<file path="src/rtl/seq_detect_pkg.sv">
`default_nettype none
// +----------------------------------------------------------------------+
// | Module   : seq_detect_pkg                                            |
// | Purpose  : Shared types and helpers for the parametrised serial      |
// |            sequence detector (seq_detect_param / seq_window).        |
// | Revision : 1.0 - initial release                                     |
// +----------------------------------------------------------------------+
package seq_detect_pkg;

  // Detector state encoding (explicit 2-bit width)
  typedef enum logic [1:0] {
    FILL = 2'b00,
    HUNT = 2'b01,
    HIT  = 2'b10
  } state_e;

  // Largest supported pattern length
  localparam int PAT_W_MAX = 16;

  // Bits needed to hold a fill count of 0..pat_w inclusive
  function automatic int fill_width(input int pat_w);
    return $clog2(pat_w + 1);
  endfunction

endpackage
`default_nettype wire

</file>
<file path="src/rtl/seq_detect_window.sv">
`default_nettype none
// +----------------------------------------------------------------------+
// | Module   : seq_window                                                |
// | Purpose  : Serial shift window with saturating fill counter and      |
// |            pattern comparator. Produces the match (hit) and window-  |
// |            full flags for the post-update window contents.           |
// | Options  : SEQ_DETECT_MASK_EN adds a per-bit don't-care MASK.        |
// | Revision : 1.0 - initial release                                     |
// +----------------------------------------------------------------------+
module seq_window #(
  parameter int             PAT_W   = 4,
  parameter logic [PAT_W-1:0] PATTERN = 4'b1011,
  parameter bit             OVERLAP = 1'b1
`ifdef SEQ_DETECT_MASK_EN
  ,
  parameter logic [PAT_W-1:0] MASK  = '1
`endif
) (
  input  logic clk,
  input  logic rst,
  input  logic en,
  input  logic ina,
  output logic hit,
  output logic full
);
  import seq_detect_pkg::*;

  localparam int             FW       = fill_width(PAT_W);
  localparam logic [FW-1:0]  FULL_CNT = FW'(PAT_W);

  logic [PAT_W-1:0] shreg_q, shreg_d, shreg_n;
  logic [FW-1:0]    fill_q,  fill_d,  fill_n;
  logic             cmp;

  // Post-sample window, compare, and next-state for shreg/fill
  always_comb begin
    // Newest bit enters at the LSB; the oldest bit falls off the MSB
    shreg_n = (shreg_q << 1) | PAT_W'(ina);
    fill_n  = (fill_q == FULL_CNT) ? fill_q : fill_q + FW'(1);

`ifdef SEQ_DETECT_MASK_EN
    cmp = (((shreg_n ^ PATTERN) & MASK) == '0);
`else
    cmp = (shreg_n == PATTERN);
`endif

    full = (fill_n == FULL_CNT);
    hit  = en && full && cmp;

    shreg_d = shreg_q;
    fill_d  = fill_q;
    if (en) begin
      if (hit && !OVERLAP) begin
        // Non-overlap: a match consumes the whole window
        shreg_d = '0;
        fill_d  = '0;
      end else begin
        shreg_d = shreg_n;
        fill_d  = fill_n;
      end
    end
  end

  // Window state registers
  always_ff @(posedge clk or posedge rst) begin
    if (rst) begin
      shreg_q <= '0;
      fill_q  <= '0;
    end else begin
      shreg_q <= shreg_d;
      fill_q  <= fill_d;
    end
  end

endmodule
`default_nettype wire

</file>
<file path="src/rtl/seq_detect_param.sv">
`default_nettype none
// +----------------------------------------------------------------------+
// | Module   : seq_detect_param                                          |
// | Purpose  : Parametrised serial bit-sequence detector. Pulses dataout |
// |            one cycle after the sample completing PATTERN, keeps a    |
// |            saturating match count, flags busy while hunting.         |
// | Options  : SEQ_DETECT_MASK_EN adds parameter MASK (don't-care bits). |
// | Revision : 1.0 - initial release                                     |
// +----------------------------------------------------------------------+
module seq_detect_param #(
  parameter int             PAT_W   = 4,
  parameter logic [PAT_W-1:0] PATTERN = 4'b1011,
  parameter bit             OVERLAP = 1'b1,
  parameter int             CNT_W   = 8
`ifdef SEQ_DETECT_MASK_EN
  ,
  parameter logic [PAT_W-1:0] MASK  = '1
`endif
) (
  input  logic             clk,
  input  logic             rst,
  input  logic             en,
  input  logic             ina,
  output logic             dataout,
  output logic             busy,
  output logic [CNT_W-1:0] match_cnt
);
  import seq_detect_pkg::*;

  logic             hit;
  logic             full;
  state_e           state_q, state_d;
  logic             dataout_q, dataout_d;
  logic             busy_q, busy_d;
  logic [CNT_W-1:0] cnt_q, cnt_d;

  seq_window #(
    .PAT_W   (PAT_W),
    .PATTERN (PATTERN),
    .OVERLAP (OVERLAP)
`ifdef SEQ_DETECT_MASK_EN
    ,
    .MASK    (MASK)
`endif
  ) u_window (
    .clk  (clk),
    .rst  (rst),
    .en   (en),
    .ina  (ina),
    .hit  (hit),
    .full (full)
  );

  // Next state, output and counter logic
  always_comb begin
    state_d = state_q;
    if (en) begin
      // HIT re-evaluates like HUNT or FILL automatically: in non-overlap
      // mode the window was cleared, so full stays low until refilled.
      if (hit) begin
        state_d = HIT;
      end else if (full) begin
        state_d = HUNT;
      end else begin
        state_d = FILL;
      end
    end

    dataout_d = hit;
    busy_d    = (state_d == HUNT) || (OVERLAP && (state_d == HIT));
    cnt_d     = (hit && (cnt_q != '1)) ? cnt_q + CNT_W'(1) : cnt_q;
  end

  // State, registered outputs and saturating counter
  always_ff @(posedge clk or posedge rst) begin
    if (rst) begin
      state_q   <= FILL;
      dataout_q <= 1'b0;
      busy_q    <= 1'b0;
      cnt_q     <= '0;
    end else begin
      state_q   <= state_d;
      dataout_q <= dataout_d;
      busy_q    <= busy_d;
      cnt_q     <= cnt_d;
    end
  end

  assign dataout   = dataout_q;
  assign busy      = busy_q;
  assign match_cnt = cnt_q;

endmodule
`default_nettype wire

</file>
<file path="config.mk">
export PLATFORM = asap7
export DESIGN_NAME = seq_detect_param
export DESIGN_NICKNAME = d
export VERILOG_FILES = /design/src/rtl/seq_detect_pkg.sv /design/src/rtl/seq_detect_window.sv /design/src/rtl/seq_detect_param.sv
export SDC_FILE = /design/constraint.sdc
export NUM_CORES = 1
export LEC_CHECK = 0
export BUFFER_PORTS_ARGS = -buffer_cell BUFx3_ASAP7_75t_R
export CORE_MARGIN = 2
export CORE_UTILIZATION = 59
export CORNER = BC
export DETAILED_ROUTE_END_ITERATION = 8
export GPL_ROUTABILITY_DRIVEN = 1
export GPL_TIMING_DRIVEN = 1
export MAX_ROUTING_LAYER = M5
export PLACE_DENSITY = 0.86
export REMOVE_ABC_BUFFERS = 1
export SLEW_MARGIN = 20
export SYNTH_ARGS = -nofsm -noshare
export SYNTH_HDL_FRONTEND = slang
export SYNTH_SLANG_ARGS = --single-unit
</file>
<file path="constraint.sdc">
# times in ps, capacitances in fF
create_clock -name clk -period 360 [get_ports clk]
set_input_delay 72 -clock clk [delete_from_list [all_inputs] [get_ports clk]]
set_output_delay 72 -clock clk [all_outputs]
set_load 1 [all_outputs]
</file>
==> metrics, run 1 <==
status=completed; RSZ-0062 raised after global routing=false; vias in the first global route=around 710; Int Pwr=between 0.15 and 0.2 mW; sequential share of the synthesized area=54.4%; Clock Pin Slew Worst Setup and Hold Paths=between 20 and 25 ps; Clk pwr share=between 20% and 30%; P per Cell Area=14,800 nW/um2; M3 routed WL=between 90 and 100 um; crit-path max FO=8; syn_area_per_cell=0.153 um2; post-CTS setup buffers=0; drt drc=0; Worst-Skew Late Latency=33 ps; M4 routed WL=roughly 16 um; die height=8.61 um; Clock Sinks=18; Gate Count Post-Synth=82; grt total ovfl=0; Setup crit end kind=flip-flop; GRT Util Overall=4.33%; Initial DRT Pass Iterations=3; Slew Limit Fails=0; vias per cell=about 5.4; CTS tree=done; M2 Routed Length=73 um; Post-CTS Hold Fix Bufs=0; CP startpoint kind=input pin; part of the power in registers=between 40% and 50%; worst hold path class=reg2reg; placeable core area=19.6 um2; net switching power=0.0737 mW; Worst Tran Pin Value=around 110 ps; clock root cell=BUFx2; Worst Path Arrival=221 ps; Initial Utilization=64.0%; Synth area leaders=DFFASRHQNx1 (54%), INVx1 (6.3%), OA21x2 (4.9%); first-pass GRT wire length=323 um; LEAKAGE=7.57 nW; P&R area growth vs syn=23.3%; Max Cap Violations=0; number of CTS-inserted buffers=3; CP required=380 ps; DRT iter0 DRCs=22; largest net degree at the start of global routing=19; share of layout cells above drive strength 1=25.4%; DR vias=793; combinational share of power=between 30% and 40%; routability cong.=0.541; drt wl/cell=about 1.3 um; Slew headroom=between 60% and 70%; Yosys reg bits=18; Sw Share=32.2%; Fin. Hold Viols=0; synth warn=1; Port Buffers=13; Final TNS setup=0 ps; IO Pins=14; die width=8.61 um; Routed Wire Length=between 150 and 200 um; clock buffer depth=2; Fill cells=between 100 and 150; worst-case clock skew=2.28 ps; Peak VDD IR=5130 uV; Cell variety after synth=22; post_cts resized=0; die area=74.1 um2; Max Clk Rate=4970 MHz; final layout net count=119; total power=0.229 mW; minimum clock period=201 ps; antenna cells=0; H-tree levels=1; post-synthesis cell area=12.5 um2; row cnt=16; top cell type's share of synthesized area=54.4%; area leader, netlist=DFFASRHQNx1; setup violators final=0; Worst Setup Path Type=in2reg; Final Cycle Share=55.9%; post-route ant nets=0; Post-DP HPWL=roughly 160 um
[through the flow]
| step | instances | setup WS (ps) | utilization [%] | hold slack [ps] | area [um2] |
|---|---|---|---|---|---|
| 2_1_floorplan | 97 | 155 | - | 37.2 | 13.0 |
| 3_3_place_gp | 142 | 129 | 76.9 | 39.1 | 15.1 |
| 3_5_place_dp | 142 | 126 | 76.9 | 39.2 | 15.1 |
| 4_1_cts | 146 | 161 | 78.9 | 39.1 | 15.5 |
| 5_1_grt | 146 | 157 | 78.9 | 40.4 | 15.5 |
| 6_report | 146 | 159 | 78.9 | 39.2 | 15.5 |
[state kept, by name, summed over array words and instances (netlist names)]
name	flops
state_q	2
match_cnt	8
dataout	1
busy	1
u_window.fill_q	3
u_window.shreg_q	3
[worst paths after layout]
kind,start,endpoint,slack [ps],cells after the start
max,en,match_cnt[5],159,7
min,state_q[1],state_q[1],39,1
max reg2reg,match_cnt[0],match_cnt[3],163,5
min reg2reg,state_q[1],state_q[1],39,1
max in group asynchronous,rst,u_window.fill_q[0],283,2
min in group asynchronous,rst,u_window.shreg_q[1],59,2
[layout make-up]
type                       instances  area, um2  share of cell area [%]
clock buffer                       4      0.394                    2.55
timing repair buffer              13       1.14                    7.36
multi-input combinational         41       4.43                    28.7
tie                               18      0.787                    5.09
sequential                        18       6.82                    44.2
tap                               32      0.933                    6.04
inverter                          20      0.948                    6.13
[cells in the final DEF (no fill, tap or decap), types with 2 or more instances in the layout]
cell type,n
AND2x2,2
AND3x1,2
AO21x1,3
AOI21x1,3
BUFx2,3
BUFx3,13
DFFASRHQNx1,18
INVx1,18
NAND2x1,5
NOR2x1,3
OA21x2,6
OAI21x1,2
OR4x1,5
OR5x1,2
TIEHIx1,18
XNOR2x1,3
[kinds of logic after synthesis]
kind of cell | synth area share [%]
buffers and inverters | 9.88
AND/OR/NAND/NOR | 15.9
flip-flops | 54.4
XOR/XNOR | 6.74
AO/OA/AOI/OAI | 12.7
other | 0.349
[power by group through the flow]
stage	combinational, mW	clock (mW)	sequential (mW)
floorplan	0.0565	0	0.107
global placement	0.0733	0	0.109
detailed placement	0.0742	0	0.109
CTS	0.0749	0.0479	0.107
global route	0.0774	0.0509	0.109
finish	0.0742	0.0473	0.107
[worst max-delay path, cell delays in order]
cell     delay (ps)
BUFx3            17
INVx4            10
OR4x1            28
AO21x1           33
INVx3            15
AND3x1           27
XNOR2x1          17
[synthesized netlist by cell type, drive strengths merged]
master	instances
OR4	5
AO21	3
OA21	6
AND5	1
AND3	2
AOI21	3
OR5	2
AND2	2
DFFASRHQN	18
TIEHI	1
NAND2	5
BUF	2
NOR2	3
XOR2	1
XNOR2	4
OAI21	2
INV	20
AO22	1
OR3	1
[layer usage]
layer  GRT usage (%)  up-vias  part of all wire (%)
M1                 -      301                     -
M3              6.50       42                    50
M7                 -        -                     0
M2              7.06      436                    38
M5              1.37        0                   3.6
M6                 -        0                     0
M4              1.24       14                   8.3
(Power assumes the default switching activity.)
==> run 2, diff against run 1 <==
- ABC_AREA: default -> 1
- CORE_UTILIZATION: 59 -> 57
- PLACE_DENSITY: 0.86 -> 0.83
- clock period: 360 -> 200 ps (I/O delays scaled with it)
==> run 2 against run 1 <==
Compared with the run above:
- sequential share of layout area is 7.6 points lower
- non-clock buffer count is 2 higher
- worst setup slack lost 130 ps
- wire length is 21% higher
- critical path depth shrank 1
- die area rose by 14%
- critical endpoint is now match_cnt[6]
==> metrics, run 2 <==
Peak VDD IR=8100 uV (+58%); Slew headroom=66.9% (+0.39 points); flop-to-flop setup slack=26 ps (-137 ps); post-layout util=74.9% (-4.0 points); Worst Path Arrival=193 ps (-28 ps); worst hold path class=in2reg; Register Area=6.82 um2 (unchanged); DRT iter0 DRCs=17 (-23%); clock buffer depth=2 (unchanged); placeable core area=24.9 um2 (+27%); routability cong.=0.528 (-2.4%); first-pass GRT wire length=410 um (+27%); vias per cell=5.39 (-0.80%); share of layout cells above drive strength 1=30.6% (+5.2 points); Fill cells=148 (+42%); Final Cycle Share=87.1%; net switching power=0.146 mW (+99%); grt total ovfl=0 (unchanged); synth warn=1 (unchanged); LEAKAGE=9.26 nW (+22%); IO Pins=14 (unchanged); Post-DP HPWL=205 um (+31%); antenna cells=0 (unchanged); drt wl/cell=1.38 um (+4.1%); CP startpoint kind=flip-flop; Setup crit end kind=flip-flop; Hold Path End=u_window.shreg_q[0]; vias in the first global route=836 (+18%); Cell variety after synth=20 (-9.1%); Post-CTS Hold Fix Bufs=0 (unchanged); number of flip-flops under the largest register name=8 (unchanged); R2R Path End=match_cnt[6]; H-tree levels=1 (unchanged); clock root cell=BUFx2; Sw Share=38.6% (+6.4 points); worst hold margin=19.0 ps (-20.1 ps); drt drc=0 (unchanged); Int Pwr=0.232 mW (+50%); Initial Utilization=62.1% (-1.9 points); top-count cell post-synth=DFFASRHQNx1; Worst-Skew Late Latency=32 ps (about the same); row cnt=18 (+2); HP Start=ina; number of CTS-inserted buffers=3 (unchanged); GRT Util Overall=4.72% (+0.39 points); Max Clk Rate=around 5700 MHz; Reg2Reg Depth=6 (+1); Initial DRT Pass Iterations=2 (-1); minimum clock period=174 ps; P per Cell Area=20,300 nW/um2 (+37%); DR vias=916 (+16%); post_cts resized=0 (unchanged); largest net degree at the start of global routing=19 (unchanged); Hold Crit Depth=2 (+1); Port Buffers=13 (unchanged); Clk pwr share=15.6% (-5.1 points); part of the power in registers=45.3% (-1.6 points); Worst Setup Path Type=reg2reg; asr flop ratio synth=100% (unchanged); Yosys reg bits=18 (unchanged); post-synthesis cell area=15.5 um2 (+23%); Routed Wire Length=234 um (+21%); most frequent cells in the layout=DFFASRHQNx1 (18), TIEHIx1 (18), BUFx3 (15); worst r2r src=u_window.fill_q[2]; sequential share of the synthesized area=44.1% (-10 points); Clock Pin Slew Worst Setup and Hold Paths=22 ps (about the same); CP required=219 ps (-161 ps); Synth area leaders=DFFASRHQNx1 (44%), OAI21x1 (11%), XOR2x2 (7.3%); Final TNS setup=0 ps (unchanged); post-route ant nets=0 (unchanged); P&R area growth vs syn=20.5%; setup violators final=0 (unchanged); combinational share of power=39.0% (+6.5 points); Clock Sinks=18 (unchanged); worst setup path startpoint=u_window.fill_q[2]; final layout net count=140 (+18%); Worst Tran Pin Value=106 ps (-1.26 ps); worst-case clock skew=2.63 ps (+0.353 ps); area leader, netlist=DFFASRHQNx1; die height=9.21 um (+7.0%); post-CTS setup buffers=0 (unchanged); Primary FF master, synth=DFFASRHQNx1; CTS tree=done; die area=84.8 um2 (+14%); commonest cells in the netlist=DFFASRHQNx1 (18), INVx1 (14), OAI21x1 (14), NOR2x1 (10), XOR2x2 (7); Fin. Hold Viols=0 (unchanged); status=completed; RSZ-0062 raised after global routing=false; Max Cap Violations=0 (unchanged); Gate Count Post-Synth=100 (+22%); syn_area_per_cell=0.155 um2 (+1.3%); crit-path max FO=7 (-1); top cell type's share of synthesized area=44.1% (-10 points); Slew Limit Fails=0 (unchanged); Multi-input gate area=7.61 um2 (+72%); die width=9.21 um (+7.0%); total power=0.379 mW (+66%)
-- run 2: cell types whose count changed after synthesis, sizes merged, moves of 3 or more --
| cell | delta |
|---|---|
| NOR2 | +12 |
| OA21 | -5 |
| OR4 | -5 |
| XNOR2 | -3 |
| NAND3 | +5 |
| XOR2 | +6 |
| OAI21 | +12 |
| NAND2 | +4 |
-- run 2: per-layer routing --
metal	up-vias	track usage [%]	wire length [um]
M7	-	-	0
M6	0	-	0
M5	0	0.854	4
M4	10	1.59	14
M3	36	7.28	124
M2	512	7.85	91
M1	358	-	-
-- run 2: cell type report --
class | instances | share of cell area, %
Sequential cell | 18 | 36.6
Tie cell | 18 | 4.22
Clock buffer | 3 | 1.17
Multi-Input combinational cell | 62 | 40.8
Tap cell | 36 | 5.62
Timing Repair Buffer | 15 | 7.03
Inverter | 18 | 4.61
-- run 2: worst max path at each step --
stage / to / slack (ps)
6_report: match_cnt[6] / 26
5_1_grt: match_cnt[5] / 20
4_1_cts: match_cnt[6] / 26
2_1_floorplan: match_cnt[1] / 35
3_5_place_dp: match_cnt[0] / 24
3_3_place_gp: match_cnt[0] / 27
-- run 2: power groups by stage --
stage	registers (mW)	clock network (mW)	logic [mW]
4_1_cts	0.172	0.0596	0.149
6_report	0.172	0.0592	0.148
3_5_place_dp	0.174	0	0.149
3_3_place_gp	0.174	0	0.147
2_1_floorplan	0.174	0	0.116
5_1_grt	0.173	0.0645	0.155
-- run 2: critical path, cell delays in order, from the launching register on --
cell and delay (ps):
DFFASRHQNx1 64, NOR2x2 17, NAND2x2 13, INVx1 12, OAI21x1 33, OAI21x1 13
OAI21x1 7
-- run 2: cell families after synthesis --
| group | share of synthesized area [%] |
|---|---|
| compound gates | 16.3 |
| xor+xnor | 8.29 |
| buf+inv | 6.50 |
| flops | 44.1 |
| other cells | 0.282 |
| simple gates | 24.6 |
-- run 2: per-stage QoR --
stage          setup WS (ps)  instance area [um2]  cells
4_1_cts                 25.6                 18.7    170
3_3_place_gp            26.7                 18.4    167
5_1_grt                 19.7                 18.7    170
2_1_floorplan           34.5                 16.1    116
6_report                25.8                 18.7    170
3_5_place_dp            23.7                 18.4    167
==> run 3, diff against run 2 <==
- GPL_TIMING_DRIVEN: 1 -> 0
==> run 3 against run 2 <==
Compared with the run above:
- combinational power down 7%
- core utilization unchanged
- clock power up 43%
- sequential power about the same
- cell area unchanged
- total power up 4.9%
- final cell count down 0.59%
- register-to-register slack worse by 5 ps
- non-clock buffer count down 2
- global-route usage up 0.064 points
- critical path depth unchanged
==> metrics, run 3 (synthesized netlist as in run 2, its figures left out) <==
largest net degree at the start of global routing=19 (unchanged); total power=0.397 mW (+4.9%); Worst Setup Path Type=reg2reg; design area=18.7 um2 (unchanged); grt total ovfl=0 (unchanged); Clock Pin Slew Worst Setup and Hold Paths=23 ps (about the same); Peak VDD IR=6750 uV (-17%); antenna cells=0 (unchanged); Worst Tran Pin Value=109 ps (+3.34 ps); HP Start=ina; Post-CTS Hold Fix Bufs=0 (unchanged); routability cong.=0.537 (+1.7%); Hold Crit Depth=2 (unchanged); RSZ-0062 raised after global routing=false; die width=9.21 um (unchanged); Clock Sinks=18 (unchanged); DP Cell Count=165 (-1.2%); drt drc=0 (unchanged); Post-DP HPWL=198 um (-3.3%); P&R area growth vs syn=20.5% (unchanged); number of flip-flops under the largest register name=8 (unchanged); Worst Path Arrival=201 ps (+8 ps); CTS tree=done; vias per cell=5.28 (-2.0%); LEAKAGE=9.23 nW (-0.25%); worst-case clock skew=2.33 ps (-0.299 ps); Fin. Hold Viols=0 (unchanged); drt wl/cell=1.38 um (+0.16%); DR vias=892 (-2.6%); worst hold path class=in2reg; R2R Path End=match_cnt[1]; IO Pins=14 (unchanged); clock root cell=BUFx2; Worst-Skew Late Latency=33 ps (about the same); row cnt=18 (unchanged); Routed Wire Length=233 um (-0.43%); number of CTS-inserted buffers=3 (unchanged); Fill cells=128 (-14%); crit-path max FO=6 (-1); post-route ant nets=0 (unchanged); Port Buffers=13 (unchanged); post_cts resized=0 (unchanged); Slew headroom=65.9% (-1.0 points); Max Clk Rate=5590 MHz (-2.5%); Setup crit end kind=flip-flop; minimum clock period=179 ps (+4.54 ps); Hold Path End=u_window.shreg_q[0]; die area=84.8 um2 (unchanged); GRT Util Overall=4.79% (+0.064 points); die height=9.21 um (unchanged); final layout net count=138 (-1.4%); vias in the first global route=888 (+6.2%); setup violators final=0 (unchanged); clock buffer depth=2 (unchanged); Multi-input gate area=7.61 um2 (unchanged); status=completed; Final Cycle Share=89.4% (+2.3 points); most frequent cells in the layout=DFFASRHQNx1 (18), TIEHIx1 (18), INVx1 (14), OAI21x1 (14), BUFx3 (13); flop-to-flop setup slack=21 ps (-5 ps); CP required=222 ps (+3 ps); DRT iter0 DRCs=25 (+8); Final TNS setup=0 ps (unchanged); placeable core area=24.9 um2 (unchanged); Initial DRT Pass Iterations=3 (+1); Max Cap Violations=0 (unchanged); P per Cell Area=21,300 nW/um2 (+4.9%); Layout Cells excl Fill=169 (-0.59%); worst r2r src=match_cnt[0]; dpl cell area=18.3 um2 (-0.95%); post-CTS setup buffers=0 (unchanged); Slew Limit Fails=0 (unchanged); H-tree levels=1 (unchanged); Initial Utilization=62.1% (unchanged); Reg2Reg Depth=6 (unchanged); share of layout cells above drive strength 1=30.1% (-0.52 points); CP startpoint kind=flip-flop; Register Area=6.82 um2 (unchanged); first-pass GRT wire length=412 um (+0.49%)
==> run 3: critical path, stage by stage, from the launching register on <==
cell	delay, ps
DFFASRHQNx1	60
NOR2x2	22
NAND2x2	19
NOR2x2	11
NAND3x1	19
NAND2x2	19
OAI21x1	15
==> run 3: per-layer routing <==
| metal | wire (um) | global-route usage [%] | vias up |
|---|---|---|---|
| M1 | - | - | 355 |
| M2 | 78 | 6.95 | 494 |
| M3 | 131 | 7.85 | 30 |
| M4 | 13 | 1.50 | 13 |
| M5 | 10 | 1.52 | 0 |
| M6 | 0 | - | 0 |
| M7 | 0 | - | - |
==> run 3: power breakdown <==
| part | switching [mW] | total, mW | internal (mW) |
|---|---|---|---|
| combinational | 0.0667 | 0.138 | 0.0713 |
| sequential | 0.0388 | 0.174 | 0.136 |
| clock | 0.0420 | 0.0848 | 0.0428 |
| total | 0.147 | 0.397 | 0.250 |
==> run 3: how the worst max path moves through the flow <==
| stage | from | to | cells past startpoint | slack (ps) |
|---|---|---|---|---|
| floorplan | match_cnt[0] | match_cnt[1] | 6 | 35 |
| global placement | en | match_cnt[0] | 8 | 16 |
| detailed placement | en | match_cnt[0] | 8 | 14 |
| CTS | match_cnt[0] | match_cnt[6] | 6 | 22 |
| global route | match_cnt[0] | match_cnt[1] | 6 | 14 |
| finish | match_cnt[0] | match_cnt[1] | 6 | 21 |
==> run 3: cell type report <==
cell class	instances	area share, %
clock buffers	4	2.11
well taps	36	5.62
tie cells	18	4.22
flip-flops and latches	18	36.6
multi-input cells	62	40.8
repair buffers	13	6.09
inverters	18	4.61
==> run 3: metrics by stage <==
stage	utilization (%)	setup WS, ps	hold slack (ps)
after global routing	74.9	14.1	16.7
after CTS	74.9	21.6	17.6
final	74.9	21.2	17.6
after detailed placement	73.3	13.6	45.7
after global placement	73.3	16.3	44.0
after floorplan	-	34.5	41.3
